[src/rtl/lcd_reader.sv]
// lcd_reader: HD44780 read-side engine. Returns status (BF+AC) or one data byte, polling BF before data reads.
// Latency: status E(2+N), data E(5+2N) from the accept edge, plus POLL_GAP_CYC+N per busy poll (N = EN_HIGH_CYC).
// Backpressure: edge-triggered requests; edges while oBusy=1 are dropped. Optional timeout via LCD_RD_TIMEOUT_EN.
module lcd_reader #(
  parameter int EN_HIGH_CYC  = 4,
  parameter int POLL_GAP_CYC = 500   // must be >= 2
`ifdef LCD_RD_TIMEOUT_EN
  , parameter int TIMEOUT_POLLS = 32
`endif
) (
  input  logic       iCLK,
  input  logic       iRST_N,
  input  logic       iRS,
  input  logic       iStart,
  output logic [7:0] oDATA,
  output logic       oDone,
  output logic       oBusy,
`ifdef LCD_RD_TIMEOUT_EN
  output logic       oErr,
`endif
  input  logic [7:0] LCD_DATA,
  output logic       LCD_RS,
  output logic       LCD_RW,
  output logic       LCD_EN
);

  localparam int MAXC = (EN_HIGH_CYC > POLL_GAP_CYC) ? EN_HIGH_CYC : POLL_GAP_CYC;
  localparam int CW   = $clog2(MAXC + 1);
  // EN is registered from the state, so it lags by one edge: EN_BF/EN_RD dwell N+1 cycles
  // to give N cycles of EN high, and POLL_WAIT dwells one cycle less than the EN-low gap.
  localparam logic [CW-1:0] EN_LAST  = CW'(EN_HIGH_CYC);
  localparam logic [CW-1:0] GAP_LAST = CW'((POLL_GAP_CYC >= 2) ? POLL_GAP_CYC - 2 : 0);

`ifdef LCD_RD_TIMEOUT_EN
  localparam int PW = $clog2(TIMEOUT_POLLS + 1);
  localparam logic [PW-1:0] TO_LAST = PW'(TIMEOUT_POLLS - 1);
  logic [PW-1:0] r_polls, w_polls_nxt;
  logic          w_err_nxt;
`endif

  typedef enum logic [2:0] {
    S_IDLE, S_SETUP_BF, S_EN_BF, S_POLL_WAIT, S_HOLD, S_SETUP_RD, S_EN_RD
  } state_t;

  state_t        r_state, w_state_nxt;
  logic [CW-1:0] r_cnt, w_cnt_nxt;
  logic          r_start_prev;
  logic          r_rs_lat, w_rs_lat_nxt;
  logic [7:0]    w_data_nxt;
  logic          w_done_nxt, w_busy_nxt, w_en_nxt, w_rs_nxt;
  logic          w_start_acc;

  assign LCD_RW      = 1'b1;
  assign w_start_acc = ~r_start_prev & iStart & (r_state == S_IDLE);

  // Next-state and next-output decode; outputs are registered from the current state.
  always_comb begin
    w_state_nxt  = r_state;
    w_cnt_nxt    = r_cnt + 1'b1;
    w_rs_lat_nxt = r_rs_lat;
    w_data_nxt   = oDATA;
    w_done_nxt   = oDone;
    w_busy_nxt   = oBusy;
    w_en_nxt     = 1'b0;
    w_rs_nxt     = 1'b0;
`ifdef LCD_RD_TIMEOUT_EN
    w_polls_nxt  = r_polls;
    w_err_nxt    = oErr;
`endif
    case (r_state)
      S_IDLE: begin
        w_cnt_nxt = '0;
        if (w_start_acc) begin
          w_state_nxt  = S_SETUP_BF;
          w_rs_lat_nxt = iRS;
          w_done_nxt   = 1'b0;
          w_busy_nxt   = 1'b1;
`ifdef LCD_RD_TIMEOUT_EN
          w_polls_nxt  = '0;
          w_err_nxt    = 1'b0;
`endif
        end
      end
      S_SETUP_BF: begin
        w_state_nxt = S_EN_BF;
        w_cnt_nxt   = '0;
      end
      S_EN_BF: begin
        w_en_nxt = 1'b1;
        if (r_cnt == EN_LAST) begin
          w_en_nxt  = 1'b0;
          w_cnt_nxt = '0;
          if (LCD_DATA[7]) begin
`ifdef LCD_RD_TIMEOUT_EN
            if (r_polls == TO_LAST) begin
              w_state_nxt = S_IDLE;
              w_data_nxt  = LCD_DATA;
              w_err_nxt   = 1'b1;
              w_done_nxt  = 1'b1;
              w_busy_nxt  = 1'b0;
            end else begin
              w_polls_nxt = r_polls + 1'b1;
              w_state_nxt = S_POLL_WAIT;
            end
`else
            w_state_nxt = S_POLL_WAIT;
`endif
          end else if (!r_rs_lat) begin
            w_state_nxt = S_IDLE;
            w_data_nxt  = LCD_DATA;
            w_done_nxt  = 1'b1;
            w_busy_nxt  = 1'b0;
          end else begin
            w_state_nxt = S_HOLD;
          end
        end
      end
      S_POLL_WAIT: begin
        if (r_cnt == GAP_LAST) begin
          w_state_nxt = S_EN_BF;
          w_cnt_nxt   = '0;
        end
      end
      S_HOLD: begin
        w_state_nxt = S_SETUP_RD;
        w_cnt_nxt   = '0;
      end
      S_SETUP_RD: begin
        w_rs_nxt    = 1'b1;
        w_state_nxt = S_EN_RD;
        w_cnt_nxt   = '0;
      end
      S_EN_RD: begin
        w_rs_nxt = 1'b1;
        w_en_nxt = 1'b1;
        if (r_cnt == EN_LAST) begin
          w_en_nxt    = 1'b0;
          w_cnt_nxt   = '0;
          w_state_nxt = S_IDLE;
          w_data_nxt  = LCD_DATA;
          w_done_nxt  = 1'b1;
          w_busy_nxt  = 1'b0;
        end
      end
      default: begin
        w_state_nxt = S_IDLE;
        w_cnt_nxt   = '0;
      end
    endcase
  end

  // State, counter and registered outputs; reset drops EN at once and reports nothing.
  always_ff @(posedge iCLK or negedge iRST_N) begin
    if (!iRST_N) begin
      r_state      <= S_IDLE;
      r_cnt        <= '0;
      r_start_prev <= 1'b0;
      r_rs_lat     <= 1'b0;
      oDATA        <= 8'h00;
      oDone        <= 1'b0;
      oBusy        <= 1'b0;
      LCD_EN       <= 1'b0;
      LCD_RS       <= 1'b0;
`ifdef LCD_RD_TIMEOUT_EN
      r_polls      <= '0;
      oErr         <= 1'b0;
`endif
    end else begin
      r_state      <= w_state_nxt;
      r_cnt        <= w_cnt_nxt;
      r_start_prev <= iStart;
      r_rs_lat     <= w_rs_lat_nxt;
      oDATA        <= w_data_nxt;
      oDone        <= w_done_nxt;
      oBusy        <= w_busy_nxt;
      LCD_EN       <= w_en_nxt;
      LCD_RS       <= w_rs_nxt;
`ifdef LCD_RD_TIMEOUT_EN
      r_polls      <= w_polls_nxt;
      oErr         <= w_err_nxt;
`endif
    end
  end

endmodule

[config.mk]
export PLATFORM = ihp-sg13g2
export DESIGN_NAME = lcd_reader
export DESIGN_NICKNAME = d
export VERILOG_FILES = /design/src/rtl/lcd_reader.sv
export SDC_FILE = /design/constraint.sdc
export NUM_CORES = 1
export LEC_CHECK = 0
export ABC_AREA = 1
export BUFFER_PORTS_ARGS = -buffer_cell sg13g2_buf_2
export CAP_MARGIN = 20
export CORE_MARGIN = 25
export CORE_UTILIZATION = 59
export CTS_CLUSTER_SIZE = 5
export DETAILED_ROUTE_END_ITERATION = 8
export HOLD_SLACK_MARGIN = 0.06
export MAX_ROUTING_LAYER = Metal4
export PLACE_DENSITY = 0.9
export SLEW_MARGIN = 5
export SYNTH_ARGS = -nofsm -noshare
export SYNTH_HDL_FRONTEND = slang
export SYNTH_SLANG_ARGS = --single-unit
[constraint.sdc]
create_clock -name iCLK -period 1.6 [get_ports iCLK]
set_clock_uncertainty 0.1 [all_clocks]
set_input_delay 0.32 -clock iCLK [delete_from_list [all_inputs] [get_ports iCLK]]
set_output_delay 0.32 -clock iCLK [all_outputs]
set_load 0.01 [all_outputs]
Word-level counts from Yosys, hierarchy flattened:

Index checks and enable logic that the tools add are counted.

* register bits after elaboration: 26
* input bits: 12
* logic and storage cells: 66

* $add $sub $neg: 1
* equal/unequal tests: 14
* muxes and demuxes: 30
* bitwise operators: 3
* reductions and logical operators: 9

Operator list (count)
* $mux 8: 4
* $pmux 3 s7: 1
* $mux 3: 6
* $mux 9: 2
* $pmux 9 s2: 1
* $pmux 8 s2: 1
* $mux 1: 13
* $ne 2x2->1 const B: 6
* $add 9x1->9 const B: 1
* $eq 3x3->1 const B: 3
* $eq 9x3->1 const B: 1
* $eq 9x9->1 const B: 1
* $eq 3x2->1 const B: 2
* $pmux 1 s3: 2
* $reduce_and 6->1: 1
* $reduce_and 5->1: 1
* $reduce_and 4->1: 1
* $reduce_or 2->1: 2
* $eq 3x1->1 const B: 1
* $logic_not 3->1: 1
* $reduce_bool 3->1: 1
* $and 1x1->1: 2
* $reduce_and 2->1: 1
* $reduce_bool 2->1: 1
* $not 1->1: 1

Longest topological paths before layout:

* word-level depth: 5
* mapped depth: 9
* mapped depth without buffers: 8

Worst setup path after synthesis:

OpenSTA, ideal clock, no wires.

* path type: input -> register
* start point: input LCD_DATA[7]
* end point: register oDATA[6]
* arrival time: 0.815 ns
* slack: 0.565 ns
* cell stages on the path: 6
* buffers on the path: 1
* cells stage by stage: o21ai_1 nand2_2 nor2_2 buf_8 nor2_2 a21oi_2

* cells in the longest elaborated chain, start to end: 2

RTL lines
* start: declaration: line 21 `input logic [7:0] LCD_DATA,`
* $ne 2x2->1 (no line)
* $reduce_and 5->1 (no line)
* end signal: assignment: line 173 `oDATA <= w_data_nxt;`
* end: declaration: line 15 `output logic [7:0] oDATA,`

No other way between the ends.
A chain may end at the register's enable or synchronous reset.

Final worst setup path:

* start point: register r_state[2]
* end point: register oDATA[2]

* cells in the longest elaborated chain, start to end: 3
* elaborated cells between the ends (all ways): 9

RTL lines
* start: declaration: line 45 `state_t r_state, w_state_nxt;`
* start signal: assignment: line 169 `r_state <= w_state_nxt;`
* $eq 3x2->1 or $eq 3x3->1 (tied branches): line 70 `case (r_state)`
* $ne 2x2->1 (no line) or $reduce_bool 2->1 (tied branches)
* $reduce_and 5->1 (no line)

Several ways; a longest one is shown, not always the timed one.

==> results.yml <==
layout:
  final_cell_mix: "nor2_1, buf_2, dfrbpq_1, inv_1, nand2_1"
  fill_cells: 175
  drive_gt1_frac: 0.265
  final_nets: 197
  diodes: 0
  area_delta_synth_final_pct: 10.6
cts:
  clk_latency_ps: 200
  cts_resized: 0
  tritoncts: "done"
  root_buffer: "buf_2"
  htree_levels: 2
  cts.clk_slew.worst_paths_ps: 80
  cts_setup_buffers: 0
  cts.sink_count: 26
  ctsHoldBuffers: 0
  cts_buffers: 5
  clockBufferDepth: 2
die:
  die_w_microns: 114
  rows: 16
  initial_core_util: 0.628
  die_height_microns: 114
  core_sq_um: 3800
  tap_cells: 0
  pin_count: 25
  dieArea_sq_um: 12900
yosys:
  postSynthAreaPerCell_sq_um: 15.7
  synth_ff_type: "dfrbpq_1"
  yosys-top-cells-area: "dfrbpq_1, nor2_1, a21oi_1, nand2_1, inv_1"
  syn_inst: 152
  synth_top_area_share: 0.533
  yosysWarnings: 1
  yosysUniqueCellTypes: 27
  synthesis.area_sq_um: 2390
  synth_top_area_cell: "dfrbpq_1"
  ys_seq_area_frac: 0.533
  synth_seq_cells: 26
  syn_nets: 164
setup_path:
  crit_required_ps: 1580
  r2r_cells: 8
  crit_family: "buffers and inverters"
  critPathLaunchType: "register"
  rr_startpoint: "r_state[2]$_DFFE_PN0P_"
  crit_path_max_incr_delay_ps: 210
  critPathArrivalTime_ps: 1180
  cp.buffers_inverters: 2
  path_max_fanout: 8
  path_cells: "buf_1, nor2_2, o21ai_1, nand2_2, nor2_2, buf_1, nor2_1, a21oi_1"
  crit_type: "register to register"
  r2r_slack_ps: 400
  crit_path_end_kind: "register"
  critical-path-slowest-cell: "dfrbpq_1"
  reg2reg_to: "oDATA[2]$_DFFE_PN0P_"
power:
  ir_worst_vdd_uv: 5560
  p_leak_uw: 0.0888
  p_per_area_nw_per_um2: 771
drt:
  detail-route-antenna-nets: 0
  wl_per_cell_microns: 23.0
  drc: 0
  drt_iter0_markers: 88
  viasPerCell: 5.83
  num_vias: 1079
  routed_wl_microns: 4260
  dr.pass1.iters: 4
hold_path:
  hp-start: "iStart"
  worstHoldPathCells: 1
  whs_endpoint: "r_start_prev$_DFF_PN0_"
  hp-class: "primary input to register"
sta:
  fin_crit_sh: 0.751
  max_freq_mhz: 833
  setup_viol: 0
  worst_pin_slew_ps: 377
  drv_fanout: 0
  hold_viol: 0
  rsz0062_at_grt: "no"
  slew_headroom: 0.850
  min_period_ps: 1200
  setup_ws_ps: 399
  slew_violations: 0
  fin_setup_tns_ps: 0
grt:
  grt_start_max_net_pins: 9
  antenna_found_initial: 0
  grt_use_total: 0.0667
  overflow: 0
  grt_pass1_wl_microns: 6570
  grt_pass1_vias: 1079
placed_design:
  gp_congestion: 0.666
  pre_cts_ws_ps: 381
  hpwlAfterDp_microns: 3420
  port_buffers: 23
status:
  status: "completed"
flow_run:
  maxCapViolations: 0
worst max-delay path by stage:
stage | endpoint | slack (ps) | cells after the start | startpoint
after global placement | oDATA[0]$_DFFE_PN0P_ | 440 | 7 | LCD_DATA[7]
final | oDATA[2]$_DFFE_PN0P_ | 400 | 8 | r_state[2]$_DFFE_PN0P_
after global routing | oDATA[3]$_DFFE_PN0P_ | 280 | 8 | r_state[2]$_DFFE_PN0P_
after detailed placement | oDATA[3]$_DFFE_PN0P_ | 380 | 7 | LCD_DATA[7]
after CTS | oDATA[2]$_DFFE_PN0P_ | 400 | 8 | r_state[2]$_DFFE_PN0P_
after floorplan | oDATA[6]$_DFFE_PN0P_ | 560 | 6 | LCD_DATA[7]
cells in the mapped netlist (4+ instances only):
master and count:
nor2_1 28, a21oi_1 13, dfrbpq_1 26, nor2_2 4
nor3_1 5, nand2_1 14, inv_2 4, nand2_2 5
o21ai_1 5, inv_1 15, nand2b_1 4, nand3_1 7
registers in the layout, summed over array words and instances (netlist names):
| signal | cells |
|---|---|
| LCD_EN | 1 |
| r_cnt | 9 |
| r_start_prev | 1 |
| oBusy | 1 |
| LCD_RS | 1 |
| r_rs_lat | 1 |
| oDATA | 8 |
| r_state | 3 |
| oDone | 1 |
routing by layer:
metal   global-route usage  wire length, microns
Metal5                   -                     0
Metal3              0.0679                  1730
Metal4             0.00150                   153
Metal2               0.130                  2370
layout make-up:
| cell class | count | area, sq um | area share |
|---|---|---|---|
| clock inverter | 2 | 10.9 | 0.00412 |
| timing repair buffer | 29 | 252 | 0.0955 |
| multi-input combinational | 101 | 920 | 0.348 |
| inverter | 21 | 132 | 0.0501 |
| clock buffer | 5 | 45.4 | 0.0172 |
| tie | 1 | 7.26 | 0.00275 |
| sequential | 26 | 1270 | 0.482 |
worst reg2reg max path: cells and delay by family (launching register included):
kind	cells	stage delay, ps
compound gates	2	150
buf+inv	2	350
flops	1	210
simple gates	4	280
cell families after synthesis:
kind of cell           after synthesis  synth area share
AND/OR/NAND/NOR                     79             0.293
AO/OA/AOI/OAI                       20            0.0805
flip-flops                          26             0.533
buffers and inverters               24            0.0783
other                                1           0.00304
XOR/XNOR                             2            0.0122
through the flow:
step / hold WS [ps] / total power, uW / utilization / std cells / area, sq um
after floorplan: 191 / 1660 / - / 152 / 2390
after global placement: 188 / 1820 / 0.680 / 178 / 2590
after detailed placement: 192 / 1850 / 0.680 / 178 / 2590
after CTS: 102 / 2040 / 0.695 / 185 / 2640
after global routing: 79.1 / 2150 / 0.695 / 185 / 2640
final: 113 / 2040 / 0.695 / 185 / 2640
power by group:
group | internal, uW | total (uW) | switching [uW]
combinational | 236 | 595 | 359
sequential | 1150 | 1240 | 89.4
clock | 66.8 | 201 | 134
Power figures use the tool's default switching activity.
